## config.mk

```make
export PLATFORM = asap7
export DESIGN_NAME = button_press_decoder
export DESIGN_NICKNAME = d
export VERILOG_FILES = /design/src/rtl/button_press_decoder.sv
export SDC_FILE = /design/constraint.sdc
export NUM_CORES = 1
export LEC_CHECK = 0
export ABC_AREA = 0
export BUFFER_PORTS_ARGS = -buffer_cell BUFx2_ASAP7_75t_R
export CORE_MARGIN = 1.5
export CORE_UTILIZATION = 54
export CORNER = TC
export CTS_CLUSTER_SIZE = 14
export DETAILED_ROUTE_END_ITERATION = 7
export HOLD_SLACK_MARGIN = 10.0
export PLACE_DENSITY = 0.8
export SYNTH_ARGS = -nofsm -noshare
export SYNTH_HDL_FRONTEND = slang
export SYNTH_SLANG_ARGS = --single-unit
```

## constraint.sdc

```tcl
# times in ps, capacitances in fF
create_clock -name clk -period 940 [get_ports clk]
set_input_delay 141 -clock clk [delete_from_list [all_inputs] [get_ports clk]]
set_output_delay 141 -clock clk [all_outputs]
set_load 1 [all_outputs]
```

## src/rtl/button_press_decoder.sv

```systemverilog
// Push-button front end: 2-flop synchronizer, debounce FSM, and short/long press classification.
// All event outputs are registered single-cycle pulses in the clk domain.
module button_press_decoder #(
  parameter int unsigned DEBOUNCE_COUNT = 999_999,
  parameter int unsigned LONG_COUNT     = 49_999_999,
  parameter bit          ACTIVE_LOW     = 1'b0
) (
  input  logic clk,
  input  logic clear,
  input  logic btn_in,
  output logic btn_level,
  output logic press_pulse,
  output logic release_pulse,
  output logic short_press,
  output logic long_press
);

  localparam int unsigned DB_W   = (DEBOUNCE_COUNT > 0) ? $clog2(DEBOUNCE_COUNT + 1) : 1;
  localparam int unsigned HOLD_W = (LONG_COUNT > 0) ? $clog2(LONG_COUNT + 1) : 1;

  localparam logic [DB_W-1:0]   DB_MAX   = DB_W'(DEBOUNCE_COUNT);
  localparam logic [DB_W-1:0]   DB_ZERO  = DB_W'(0);
  localparam logic [DB_W-1:0]   DB_ONE   = DB_W'(1);
  localparam logic [HOLD_W-1:0] HOLD_MAX = HOLD_W'(LONG_COUNT);
  localparam logic [HOLD_W-1:0] HOLD_ZERO = HOLD_W'(0);
  localparam logic [HOLD_W-1:0] HOLD_ONE = HOLD_W'(1);

  typedef enum logic [1:0] {
    IDLE       = 2'd0,
    DB_PRESS   = 2'd1,
    HELD       = 2'd2,
    DB_RELEASE = 2'd3
  } state_e;

  state_e             state_q, state_d;
  logic               sync1_q, sync1_d;
  logic               sync2_q, sync2_d;
  logic [DB_W-1:0]    db_cnt_q, db_cnt_d;
  logic [HOLD_W-1:0]  hold_cnt_q, hold_cnt_d;
  logic               long_fired_q, long_fired_d;
  logic               btn_level_q, btn_level_d;
  logic               press_pulse_q, press_pulse_d;
  logic               release_pulse_q, release_pulse_d;
  logic               short_press_q, short_press_d;
  logic               long_press_q, long_press_d;

  logic               btn_sync;
  logic [HOLD_W-1:0]  hold_inc;
  logic               long_hit;

  // Polarity is folded in ahead of the first flop so a cleared synchronizer always reads "released".
  assign btn_sync = sync2_q;
  assign hold_inc = (hold_cnt_q == HOLD_MAX) ? hold_cnt_q : (hold_cnt_q + HOLD_ONE);
  assign long_hit = ((state_q == HELD) || (state_q == DB_RELEASE)) &&
                    (hold_cnt_q == HOLD_MAX) && !long_fired_q;

  // Next-state, counter and pulse computation.
  always_comb begin
    sync1_d         = btn_in ^ ACTIVE_LOW;
    sync2_d         = sync1_q;
    state_d         = state_q;
    db_cnt_d        = db_cnt_q;
    hold_cnt_d      = hold_cnt_q;
    long_fired_d    = long_fired_q;
    btn_level_d     = btn_level_q;
    press_pulse_d   = 1'b0;
    release_pulse_d = 1'b0;
    short_press_d   = 1'b0;
    long_press_d    = 1'b0;

    if (long_hit) begin
      long_press_d = 1'b1;
      long_fired_d = 1'b1;
    end else begin
      long_press_d = 1'b0;
    end

    case (state_q)
      IDLE: begin
        if (btn_sync) begin
          state_d  = DB_PRESS;
          db_cnt_d = DB_ZERO;
        end else begin
          state_d = IDLE;
        end
      end
      DB_PRESS: begin
        if (!btn_sync) begin
          state_d = IDLE;
        end else if (db_cnt_q == DB_MAX) begin
          state_d       = HELD;
          btn_level_d   = 1'b1;
          press_pulse_d = 1'b1;
          hold_cnt_d    = HOLD_ZERO;
          long_fired_d  = 1'b0;
        end else begin
          db_cnt_d = db_cnt_q + DB_ONE;
        end
      end
      HELD: begin
        hold_cnt_d = hold_inc;
        if (!btn_sync) begin
          state_d  = DB_RELEASE;
          db_cnt_d = DB_ZERO;
        end else begin
          state_d = HELD;
        end
      end
      DB_RELEASE: begin
        // A release glitch returns to HELD without restarting the hold count.
        hold_cnt_d = hold_inc;
        if (btn_sync) begin
          state_d = HELD;
        end else if (db_cnt_q == DB_MAX) begin
          state_d         = IDLE;
          btn_level_d     = 1'b0;
          release_pulse_d = 1'b1;
          short_press_d   = !long_fired_q && !long_hit;
        end else begin
          db_cnt_d = db_cnt_q + DB_ONE;
        end
      end
      default: begin
        state_d     = IDLE;
        btn_level_d = 1'b0;
      end
    endcase
  end

  // State and output registers.
  always_ff @(posedge clk or posedge clear) begin
    if (clear) begin
      state_q         <= IDLE;
      sync1_q         <= 1'b0;
      sync2_q         <= 1'b0;
      db_cnt_q        <= DB_ZERO;
      hold_cnt_q      <= HOLD_ZERO;
      long_fired_q    <= 1'b0;
      btn_level_q     <= 1'b0;
      press_pulse_q   <= 1'b0;
      release_pulse_q <= 1'b0;
      short_press_q   <= 1'b0;
      long_press_q    <= 1'b0;
    end else begin
      state_q         <= state_d;
      sync1_q         <= sync1_d;
      sync2_q         <= sync2_d;
      db_cnt_q        <= db_cnt_d;
      hold_cnt_q      <= hold_cnt_d;
      long_fired_q    <= long_fired_d;
      btn_level_q     <= btn_level_d;
      press_pulse_q   <= press_pulse_d;
      release_pulse_q <= release_pulse_d;
      short_press_q   <= short_press_d;
      long_press_q    <= long_press_d;
    end
  end

  assign btn_level     = btn_level_q;
  assign press_pulse   = press_pulse_q;
  assign release_pulse = release_pulse_q;
  assign short_press   = short_press_q;
  assign long_press    = long_press_q;

endmodule

```

; ---- Word-level counts from Yosys, hierarchy flattened
; Cells that the tools add are included.
[totals]
reg_bits = 56
output_inout_bits = 5
[classes]
addsub = 2
n_eq_ne = 14
mux = 35
reduce_logical = 14
[op_table]
columns = operator, count
row1 = 20-bit 2-to-1 mux, 5
row2 = 20-bit one-hot mux with 4 select lines, 1
row3 = 26-bit 2-to-1 mux, 3
row4 = 26-bit one-hot mux with 2 select lines, 1
row5 = "26-bit by 1-bit adder with 26-bit output, second input constant", 1
row6 = "26-bit == test, second input constant", 1
row7 = "20-bit by 1-bit adder with 20-bit output, second input constant", 1
row8 = "20-bit == test, second input constant", 1
row9 = 1-bit 2-to-1 mux, 19
row10 = "2-bit != test, second input constant", 6
row11 = 2-bit 2-to-1 mux, 4
row12 = 2-bit one-hot mux with 4 select lines, 1
row13 = 4-bit AND reduction, 2
row14 = 5-bit AND reduction, 1
row15 = "2-bit == test, second input constant", 2
row16 = 2-bit nonzero test, 2
row17 = 1-bit logical AND, 3
row18 = "3-bit by 2-bit != test with 1-bit output, second input constant", 1
row19 = "3-bit != test, second input constant", 1
row20 = "2-bit by 1-bit == test with 1-bit output, second input constant", 1
row21 = 1-bit zero test, 2
row22 = 2-bit zero test, 1
row23 = "2-bit by 1-bit != test with 1-bit output, second input constant", 1
row24 = 1-bit one-hot mux with 2 select lines, 1
row25 = other kinds (3), 3

; ---- Longest topological paths before layout
; Gate-level depths: netlist of the first run.
[logic_depth]
depth_word = 9
depth_mapped = 9
mapped_depth_nobuf = 7

; ---- Least setup slack after synthesis of the first run
; No wires, ideal clock.
[synth_timing]
path_kind = reg-to-reg
start = register hold_cnt_q[0]
end = register hold_cnt_q[13]
setup_time_ps = 18.8
arrival_ps = 332.9
slack_ps = 588.3
path_stages_with_launch = 9
n_path_buf = 2
path_cell_list = DFFASRHQNx1 -> OR5x1 -> BUFx6f -> OR3x1 -> OR4x1 -> OA21x2 -> NAND2x2 -> BUFx3 -> OA21x2
[synth_via]
elab_chain_len = 3
elab_cells_between_ends = 6
classes_between = add/sub (1) / eq/ne (2) / mux (2) / reduce/logical (1)
[synth_rtl]
columns = element, line
row1 = start: declaration, 39  ; logic [HOLD_W-1:0] hold_cnt_q, hold_cnt_d;
row2 = start signal: assignment, 149  ; hold_cnt_q <= hold_cnt_d;
row3 = 26-bit by 1-bit adder with 26-bit output / 26-bit == test (equally long branches), 53  ; assign hold_inc = (hold_cnt_q == HOLD_MAX) ? hold_cnt_q : (hold_cnt_q + HOLD_ONE);
row4 = 26-bit 2-to-1 mux / 2-bit != test (equally long branches), --
row5 = 26-bit one-hot mux with 2 select lines / 4-bit AND reduction (equally long branches), --
; Several ways; a longest one is shown, not always the timed one. The select of a mux whose other input is x is not followed.
; A chain may end at the register's enable or synchronous reset.

; ---- Worst setup path after layout of the first run
[layout_timing]
start = register hold_cnt_q[3]
end = register hold_cnt_q[19]
; The elaborated chain is that of the path after synthesis.

==> reports/results.tsv, run 1 <==
stage	metric	value	unit
hold_path	Hold WC Path Type	reg -> reg	
routing	First-pass DRT Iterations	4	
pwr	P_leak	34.3	nW
routing	WL M3	385	um
routing	Via-to-Cell Ratio	7.30	
finish	Antenna Cells	0	
place	gp weighted congestion	0.518	
status	status	complete, no violations	
clocking	clock tree buffer depth	2	
synth	Main synth FF type	DFFASRHQNx1	
global_routing	number of global-route vias before repair	2886	
synth	leading area contributor after synthesis	DFFASRHQNx1	
sta	clock skew	7.12	ps
finish	FILL cells	436	
floorplan	standard-cell rows	34	
routing	DRC	0	
worst_setup_path	CP Capture Type	register	
worst_setup_path	Arr. time, crit path	438	ps
finish	Area growth syn-to-layout	9.48	%
synth	synth unique cells	32	
sta	top achievable clock speed	2530	MHz
clocking	clk sinks	56	
routing	WL/cell	1.73	um
pwr	Max VDD drop	0.706	mV
sta	# setup viols final	0	
sta	Hold Vio Cnt, Final	0	
global_routing	GRT overflow	0	
sta	TNS Setup	0	ps
pwr	total power	0.0906	mW
routing	Antenna Nets Post-Route	0	
worst_setup_path	Req. time, crit path	983	ps
run	max-cap violations	0	
routing	wl on M2	305	um
clocking	Post-CTS Setup Bufs	0	
sta	worst slew pin tran	245	ps
synth	Yosys top cell area share	0.453	
pwr	pwr/cell area	1760	nW/um^2
clocking	cts repair resizes	0	
clocking	CTS tree	built	
routing	M4 WL	88	um
clocking	total CTS buffers	5	
worst_setup_path	Setup Crit Path Kind	reg -> reg	
sta	Slew Limit Fails	0	
finish	layout cell share with drive strength beyond 1	0.183	
floorplan	Die W	12.3	um
pwr	part of the power in registers	0.504	
clocking	cts hold-fix bufs	0	
pwr	P_sw	0.0332	mW
routing	vias	3327	
pwr	clock group share of total power	0.362	
routing	DR iter-0 viols	136	
synth	register area share after synthesis	0.453	
synth	count leader, synth	DFFASRHQNx1	
finish	Nets	390	
routing	Total Wirelength	787	um
worst_setup_path	crit path max fanout	19	
floorplan	Initial Utilization	0.550	
pwr	Logic pwr share	0.134	
pwr	Sw Ratio	0.366	
floorplan	Die Ht	12.3	um
pwr	Pint	0.0574	mW
synth	Post-Synthesis Cells	332	
worst_setup_path	Startpoint Class	register	
clocking	htree depth	2	
clocking	worst skew pair latency	61	ps
sta	Final Critical Period	395	ps
synth	number of synthesized register bits	56	
clocking	clock slew at reported path FFs	51	ps
synth	Async SR Flop Fraction	1.00	
synth	Yosys warnings	1	
global_routing	GRT Overall Usage	0.0636	
sta	setup slack after layout	545	ps
sta	fin crit share	0.420	
synth	leading post-synthesis cells by cell area	DFFASRHQNx1, OA21x2, OAI21x1	
floorplan	I/O pins	8	
clocking	root buf cell	BUFx2	
global_routing	largest net degree at the start of global routing	57	
floorplan	die area	152	um^2
sta	max_slew headroom	0.234	
synth	Synth top cells by count	DFFASRHQNx1, INVx1, OA21x2, AO21x1, OR4x1	
synth	Post-Syn Area	46.9	um^2
sta	RSZ-0062 raised after global routing	false	
place	Buffers on Ports	7	
place	dpl ws	553	ps
place	hpwl dp	561	um
synth	syn_area_per_cell	0.141	um^2
global_routing	first-pass GRT wire length	1310	um
floorplan	total core area	85.3	um^2
==> power by group through the flow <==
| stage | registers (mW) | logic [mW] | clock network, mW |
|---|---|---|---|
| after global routing | 0.0459 | 0.0129 | 0.0352 |
| after detailed placement | 0.0474 | 0.0120 | 0 |
| after global placement | 0.0473 | 0.0118 | 0 |
| final | 0.0457 | 0.0121 | 0.0328 |
| after CTS | 0.0457 | 0.0121 | 0.0331 |
| after floorplan | 0.0471 | 0.0112 | 0 |
==> logic make-up after synthesis <==
kind of cell | Yosys count | synth area share
and+or+nand+nor | 116 | 0.238
AOI/OAI and AO/OA | 102 | 0.240
DFF | 56 | 0.453
buffers and inverters | 56 | 0.0644
xor gates and xnor gates | 1 | 0.00342
other | 1 | 0.000933
==> critical path, cell delays in order (launching register included) <==
cell,delay [ps]
DFFASRHQNx1,85
OR5x1,80
OR3x1,49
OR4x1,49
OA21x2,32
NAND2x2,39
AO32x1,39
==> cell usage in the layout, fill, tap and decap left out, drive strengths merged <==
| cell | count |
|---|---|
| XNOR2 | 1 |
| BUF | 13 |
| AOI211 | 2 |
| AO32 | 6 |
| OR5 | 7 |
| AO221 | 6 |
| NOR2 | 13 |
| AOI22 | 1 |
| NOR3 | 3 |
| NAND2 | 13 |
| AOI21 | 12 |
| AND5 | 1 |
| OR4 | 22 |
| AND3 | 13 |
| TIEHI | 56 |
| AND2 | 7 |
| DFFASRHQN | 56 |
| OA21 | 25 |
| OAI22 | 1 |
| AO22 | 1 |
| OR2 | 13 |
| AO21 | 22 |
| OAI21 | 20 |
| OA211 | 6 |
| INV | 44 |
| OR3 | 19 |
| AND4 | 5 |
==> stage by stage <==
| step | hold WS, ps | utilization | instance area (um^2) | std cells |
|---|---|---|---|---|
| detailed placement | 47.5 | 0.594 | 50.6 | 448 |
| global route | 49.5 | 0.602 | 51.3 | 456 |
| floorplan | 46.6 | - | 49.3 | 387 |
| CTS | 45.6 | 0.602 | 51.3 | 456 |
| global placement | 46.9 | 0.594 | 50.6 | 448 |
| finish | 45.0 | 0.602 | 51.3 | 456 |
==> registers in the layout, summed over array words and instances (netlist names) <==
register       cells
sync1_q            1
state_q            2
hold_cnt_q        26
press_pulse        1
release_pulse      1
long_fired_q       1
db_cnt_q          20
btn_sync           1
short_press        1
btn_level          1
long_press         1
==> cell type report <==
| class | count | area, um^2 | share of cell area |
|---|---|---|---|
| Multi-Input combinational cell | 219 | 22.6 | 0.440 |
| Sequential cell | 56 | 21.2 | 0.414 |
| Tie cell | 56 | 2.45 | 0.0477 |
| Tap cell | 68 | 1.98 | 0.0386 |
| Inverter | 42 | 1.85 | 0.0361 |
| Clock buffer | 6 | 0.539 | 0.0105 |
| Timing Repair Buffer | 7 | 0.510 | 0.00994 |
| Clock inverter | 2 | 0.175 | 0.00341 |
==> routing by layer <==
metal | vias to the layer above | GRT usage | share of wire
M7 | - | 0 | 0
M6 | 0 | 0 | 0
M5 | 2 | 0.00976 | 0.0089
M4 | 16 | 0.0142 | 0.11
M3 | 236 | 0.127 | 0.49
M2 | 1831 | 0.159 | 0.39
M1 | 1242 | - | -
==> final timing paths <==
kind                                           start                          to  slack, ps  depth (start not counted)
max                        hold_cnt_q[3]$_DFFE_PP0P_  hold_cnt_q[19]$_DFFE_PP0P_        545                          6
min                                sync1_q$_DFF_PP0_          btn_sync$_DFF_PP0_         45                          1
max reg2reg                hold_cnt_q[3]$_DFFE_PP0P_  hold_cnt_q[19]$_DFFE_PP0P_        545                          6
min reg2reg                        sync1_q$_DFF_PP0_          btn_sync$_DFF_PP0_         45                          1
max in group asynchronous                      clear        long_press$_DFF_PP0_        757                          2
min in group asynchronous                      clear  hold_cnt_q[20]$_DFFE_PP0P_        130                          2
(Power assumes the default switching activity.)
==> inputs of run 2 (changes only) <==
--- a/config.mk
+++ b/config.mk
@@ -13,7 +13,7 @@
 export CTS_CLUSTER_SIZE = 14
 export DETAILED_ROUTE_END_ITERATION = 7
 export HOLD_SLACK_MARGIN = 10.0
-export PLACE_DENSITY = 0.8
+export PLACE_DENSITY = 0.82
 export SYNTH_ARGS = -nofsm -noshare
 export SYNTH_HDL_FRONTEND = slang
 export SYNTH_SLANG_ARGS = --single-unit
==> constraint.sdc (replaced) <==
# times in ps, capacitances in fF
create_clock -name clk -period 330 [get_ports clk]
set_input_delay 49.5 -clock clk [delete_from_list [all_inputs] [get_ports clk]]
set_output_delay 49.5 -clock clk [all_outputs]
set_load 1 [all_outputs]
==> run 2 against run 1 <==
Flip-flop and latch count is the same. Clock power grew to 2.9 times the previous value. Via count grew 7.9%. Count of clock-buffer cells in the layout grew 1. Sequential share of layout area shrank 4.1 points. Critical path type unchanged. Critical endpoint is now hold_cnt_q[18]$_DFFE_PP0P_. Largest power group unchanged.
==> reports/results.tsv, run 2 (synthesis results as in run 1) <==
stage	metric	value	unit	change
sta	Slew Limit Fails	0		unchanged
routing	WL/cell	1.67	um	was 1.73 um
routing	Antenna Nets Post-Route	0		unchanged
finish	storage element area	21.2	um^2	unchanged
finish	Biggest register	hold_cnt_q		unchanged
pwr	pwr/cell area	4780	nW/um^2	was 1760 nW/um^2
floorplan	Initial Utilization	0.550		unchanged
worst_setup_path	Startpoint Class	register		unchanged
clocking	clk sinks	56		unchanged
finish	FILL cells	451		was 436
place	hpwl dp	654	um	was 561 um
worst_setup_path	Req. time, crit path	387	ps	was 983 ps
clocking	total CTS buffers	5		unchanged
finish	Area growth syn-to-layout	21.6	%	was 9.48%
global_routing	GRT overflow	0		unchanged
status	status	complete, no violations		unchanged
hold_path	Hold WC Path Type	in -> async		was reg -> reg
floorplan	I/O pins	8		unchanged
place	Buffers on Ports	7		unchanged
worst_setup_path	Critical Path, Cell by Cell	OR5x1 -> OR3x1 -> OR4x2 -> AND2x4 -> OA211x2 -> AO221x1		was OR5x1 -> OR3x1 -> OR4x1 -> OA21x2 -> NAND2x2 -> AO32x1
pwr	Max VDD drop	2.03	mV	was 0.706 mV
routing	Total Wirelength	863	um	was 787 um
finish	commonest non-fill, non-tap cells in the layout	DFFASRHQNx1, TIEHIx1, BUFx3		was DFFASRHQNx1, TIEHIx1, INVx1
finish	multi-input logic area	22.6	um^2	about the same
worst_setup_path	CP max-delay cell	DFFASRHQNx1		unchanged
global_routing	number of global-route vias before repair	3225		was 2886
place	placed cells	499		was 448
sta	max_slew headroom	0.709		was 0.234
sta	top achievable clock speed	3060	MHz	was 2530 MHz
worst_setup_path	Top delay family on crit path	simple AND/OR/NAND/NOR gates		unchanged
finish	Nets	451		was 390
routing	vias	3589		was 3327
floorplan	Die W	12.3	um	unchanged
sta	RSZ-0062 raised after global routing	true		was false
worst_setup_path	Arr. time, crit path	383	ps	was 438 ps
sta	clock skew	7.05	ps	was 7.12 ps
clocking	clock slew at reported path FFs	50	ps	was 51 ps
routing	Via-to-Cell Ratio	6.94		was 7.30
finish	Final Util	0.669		was 0.602
finish	Antenna Cells	0		unchanged
place	gp weighted congestion	0.556		was 0.518
clocking	htree depth	2		unchanged
sta	# setup viols final	0		unchanged
routing	First-pass DRT Iterations	4		unchanged
worst_setup_path	Setup Crit Path Kind	reg -> reg		unchanged
floorplan	Die Ht	12.3	um	unchanged
sta	Hold Vio Cnt, Final	0		unchanged
finish	Finished Layout Cells	517		was 456
floorplan	die area	152	um^2	unchanged
worst_setup_path	Worst Path Buf+Inv	0		unchanged
clocking	clock tree buffer depth	2		unchanged
floorplan	total core area	85.3	um^2	unchanged
worst_setup_path	crit path max fanout	4		was 19
clocking	worst skew pair latency	60	ps	was 61 ps
global_routing	largest net degree at the start of global routing	57		unchanged
clocking	root buf cell	BUFx2		unchanged
sta	Final Critical Period	327	ps	was 395 ps
finish	Regs by FF count	hold_cnt_q: 26 flops, db_cnt_q: 20 flops, state_q: 2 flops		unchanged
pwr	P_leak	46.5	nW	was 34.3 nW
worst_setup_path	CP Capture Type	register		unchanged
worst_setup_path	slowest stage delay, CP	71	ps	was 85 ps
sta	worst slew pin tran	93.3	ps	was 245 ps
finish	max reg flops	26		unchanged
sta	TNS Setup	0	ps	unchanged
routing	DR iter-0 viols	80		was 136
finish	layout cell share with drive strength beyond 1	0.298		was 0.183
run	max-cap violations	0		unchanged
clocking	CTS tree	built		unchanged
routing	DRC	0		unchanged
global_routing	first-pass GRT wire length	1430	um	was 1310 um
floorplan	standard-cell rows	34		unchanged
sta	fin crit share	0.990		was 0.420
global_routing	GRT Overall Usage	0.0698		was 0.0636
## run 2: through the flow
step           worst slack, ps  hold slack (ps)  cell area [um^2]  power, mW
5_1_grt                  -2.90             12.1              57.0      0.281
3_5_place_dp              5.31             47.7              55.3      0.180
2_1_floorplan            -15.6             39.1              49.8      0.168
6_report                  3.44             11.2              57.0      0.273
3_3_place_gp              9.63             47.9              55.3      0.179
4_1_cts                   3.55             12.8              56.5      0.273
## run 2: worst paths after layout
check,startpoint,cells past startpoint,end,slack (ps)
max,hold_cnt_q[4]$_DFFE_PP0P_,6,hold_cnt_q[18]$_DFFE_PP0P_,3
min,clear,3,hold_cnt_q[16]$_DFFE_PP0P_,11
max reg2reg,hold_cnt_q[4]$_DFFE_PP0P_,6,hold_cnt_q[18]$_DFFE_PP0P_,3
min reg2reg,sync1_q$_DFF_PP0_,1,btn_sync$_DFF_PP0_,39
max in group asynchronous,clear,3,hold_cnt_q[13]$_DFFE_PP0P_,285
min in group clk,btn_in,3,sync1_q$_DFF_PP0_,16
## run 2: worst min-delay path, delay by kind of cell
kind / cells / cell delay, ps
buffers and inverters: 3 / 61
## run 2: final cells by class
cell class              count  area share
clock buffers               7      0.0113
clock inverters             1     0.00128
inverters                  42      0.0325
multi-input cells         219       0.397
flip-flops and latches     56       0.372
well taps                  68      0.0348
tie cells                  56      0.0430
repair buffers             68       0.108
## run 2: timing repair
item / 4_1_cts / 5_1_grt
gates resized for setup: 0 / 3
endpoints found under the setup margin: 2 / 8
gates cloned: 0 / 0
pin swaps: 1 / 6
hold endpoints to repair: 1 / 0
hold buffers: 2 / 0
setup buffers: 3 / 5
## run 2: metal layers
layer | GRT usage | wire, um
M7 | 0 | 0
M4 | 0.0134 | 85
M5 | 0.0111 | 8
M2 | 0.162 | 323
M6 | 0 | 0
M3 | 0.151 | 445
## run 2: power breakdown
part / switching, mW / total [mW] / internal, mW
clock network: 0.0627 / 0.0953 / 0.0325
logic: 0.0294 / 0.0518 / 0.0224
registers: 0.00372 / 0.125 / 0.122
total: 0.0958 / 0.273 / 0.177
==> inputs of run 3 (changes only) <==
--- a/config.mk
+++ b/config.mk
@@ -13,7 +13,8 @@
 export CTS_CLUSTER_SIZE = 14
 export DETAILED_ROUTE_END_ITERATION = 7
 export HOLD_SLACK_MARGIN = 10.0
-export PLACE_DENSITY = 0.82
+export PLACE_DENSITY = 0.74
+export REMOVE_ABC_BUFFERS = 1
 export SYNTH_ARGS = -nofsm -noshare
 export SYNTH_HDL_FRONTEND = slang
 export SYNTH_SLANG_ARGS = --single-unit
==> run 3 against run 2 <==
Sequential power hardly changed. Via count is 1.0% higher. Highest routed layer unchanged. Core utilization is 0.29 points higher. Design area is 0.43% higher. Hold slack better by 2.4 ps. Clock skew is 1.3 ps higher. Critical endpoint is now hold_cnt_q[17]$_DFFE_PP0P_. Wire length is 4.6% higher. Global-route usage is 0.19 points higher. Flip-flop and latch count stayed put. First-iteration DRC count is 10% lower.
==> reports/results.tsv, run 3 (synthesis results as in run 1) <==
stage	metric	value	unit	change
global_routing	GRT Overall Usage	0.0716		was 0.0698
worst_setup_path	Startpoint Class	register		unchanged
worst_setup_path	Worst Path Buf+Inv	0		unchanged
floorplan	Die Ht	12.3	um	unchanged
pwr	pwr/cell area	4690	nW/um^2	was 4780 nW/um^2
sta	worst slew pin tran	150	ps	was 93.3 ps
hold_path	Hold WC Path Type	in -> reg		was in -> async
routing	DR iter-0 viols	72		was 80
finish	design area	57.3	um^2	was 57.0 um^2
status	status	complete, no violations		unchanged
worst_setup_path	CP max-delay cell	DFFASRHQNx1		unchanged
routing	Total Wirelength	903	um	was 863 um
pwr	P_leak	46.9	nW	was 46.5 nW
sta	# setup viols final	0		unchanged
floorplan	Initial Utilization	0.550		unchanged
clocking	clk sinks	56		unchanged
worst_setup_path	Top delay family on crit path	simple AND/OR/NAND/NOR gates		unchanged
global_routing	first-pass GRT wire length	1460	um	was 1430 um
floorplan	standard-cell rows	34		unchanged
clocking	worst skew pair latency	60	ps	about the same
sta	Slew Limit Fails	0		unchanged
clocking	CTS tree	built		unchanged
finish	layout cell share with drive strength beyond 1	0.300		was 0.298
floorplan	I/O pins	8		unchanged
global_routing	number of global-route vias before repair	3167		was 3225
worst_setup_path	Req. time, crit path	372	ps	was 387 ps
global_routing	largest net degree at the start of global routing	34		was 57
run	max-cap violations	0		unchanged
place	Placed Area	54.6	um^2	was 55.3 um^2
finish	Nets	453		was 451
sta	hold slack	13.7	ps	was 11.2 ps
sta	top achievable clock speed	3060	MHz	about the same
routing	vias	3625		was 3589
clocking	clock tree buffer depth	2		unchanged
floorplan	Die W	12.3	um	unchanged
routing	Antenna Nets Post-Route	0		unchanged
global_routing	GRT overflow	0		unchanged
sta	max_slew headroom	0.532		was 0.709
floorplan	die area	152	um^2	unchanged
finish	Biggest register	hold_cnt_q		unchanged
finish	commonest non-fill, non-tap cells in the layout	DFFASRHQNx1, TIEHIx1, BUFx3		unchanged
routing	First-pass DRT Iterations	3		was 4
pwr	Max VDD drop	2.53	mV	was 2.03 mV
worst_setup_path	CP Capture Type	register		unchanged
worst_setup_path	Arr. time, crit path	369	ps	was 383 ps
place	Buffers on Ports	7		unchanged
routing	DRC	0		unchanged
routing	Via-to-Cell Ratio	7.00		was 6.94
worst_setup_path	crit path max fanout	7		was 4
clocking	clock slew at reported path FFs	51	ps	was 50 ps
worst_setup_path	Critical Path, Cell by Cell	OR5x1 -> OR3x1 -> OR4x1 -> OA21x2 -> OA211x2 -> OAI21x1		was OR5x1 -> OR3x1 -> OR4x2 -> AND2x4 -> OA211x2 -> AO221x1
place	gp weighted congestion	0.563		was 0.556
clocking	htree depth	2		unchanged
finish	Area growth syn-to-layout	22.1	%	was 21.6%
floorplan	total core area	85.3	um^2	unchanged
routing	WL/cell	1.74	um	was 1.67 um
sta	Final Critical Period	327	ps	about the same
finish	Antenna Cells	0		unchanged
clocking	root buf cell	BUFx2		unchanged
finish	Final Util	0.672		was 0.669
place	hpwl dp	644	um	was 654 um
sta	fin crit share	0.992		was 0.990
finish	max reg flops	26		unchanged
sta	Hold Vio Cnt, Final	0		unchanged
clocking	total CTS buffers	5		unchanged
sta	clock skew	8.36	ps	was 7.05 ps
sta	RSZ-0062 raised after global routing	true		unchanged
worst_setup_path	slowest stage delay, CP	70	ps	was 71 ps
worst_setup_path	Setup Crit Path Kind	reg -> reg		unchanged
finish	Regs by FF count	hold_cnt_q: 26 flops, db_cnt_q: 20 flops, state_q: 2 flops		unchanged
-- run 3: per-layer routing --
layer / wire length (um) / track usage / up-vias
M2: 350 / 0.180 / 2020
M4: 104 / 0.0145 / 6
M7: 0 / 0 / -
M6: 0 / 0 / 0
M3: 441 / 0.143 / 229
M5: 7 / 0.0106 / 0
M1: - / - / 1370
-- run 3: area by class of cell --
| class | instances | area (um^2) |
|---|---|---|
| tie cells | 56 | 2.45 |
| repair buffers | 67 | 6.02 |
| well taps | 68 | 1.98 |
| fillers | 479 | 28.0 |
| clock buffers | 7 | 0.642 |
| inverters | 42 | 1.85 |
| flip-flops and latches | 56 | 21.2 |
| multi-input cells | 222 | 23.1 |
-- run 3: final timing paths --
path,startpoint,endpoint,slack (ps),cells past startpoint
setup / recovery,hold_cnt_q[0]$_DFFE_PP0P_,hold_cnt_q[17]$_DFFE_PP0P_,3,6
setup reg to reg,hold_cnt_q[0]$_DFFE_PP0P_,hold_cnt_q[17]$_DFFE_PP0P_,3,6
hold / removal,btn_in,sync1_q$_DFF_PP0_,14,3
max in group asynchronous,clear,hold_cnt_q[2]$_DFFE_PP0P_,216,3
min in group asynchronous,clear,db_cnt_q[2]$_DFFE_PP0P_,16,2
hold reg to reg,sync1_q$_DFF_PP0_,btn_sync$_DFF_PP0_,45,1
-- run 3: worst min-delay path, delay by kind of cell --
family / cells / cell delay, ps
buffers and inverters: 3 / 49
-- run 3: stage by stage --
step | TNS, ps | instances | setup WS [ps] | power, mW
2_1_floorplan | -666 | 373 | -26.4 | 0.165
3_3_place_gp | 0 | 492 | 4.82 | 0.179
3_5_place_dp | -0.264 | 492 | -0.264 | 0.179
4_1_cts | -8.88 | 504 | -3.77 | 0.268
5_1_grt | -2.92 | 518 | -1.37 | 0.278
6_report | 0 | 518 | 2.73 | 0.269
-- run 3: repair_timing --
action                                 4_1_cts  5_1_grt
resized for setup                            0        6
setup buffers                                3       11
pin swaps                                    4       11
hold buffers                                 2        0
setup endpoints to repair                    9       24
endpoints found under the hold margin        1        0
gates cloned                                 0        3
-- run 3: report_power, final --
part	switching, mW	internal, mW
Combinational	0.0300	0.0214
Sequential	0.00378	0.122
Clock	0.0605	0.0313
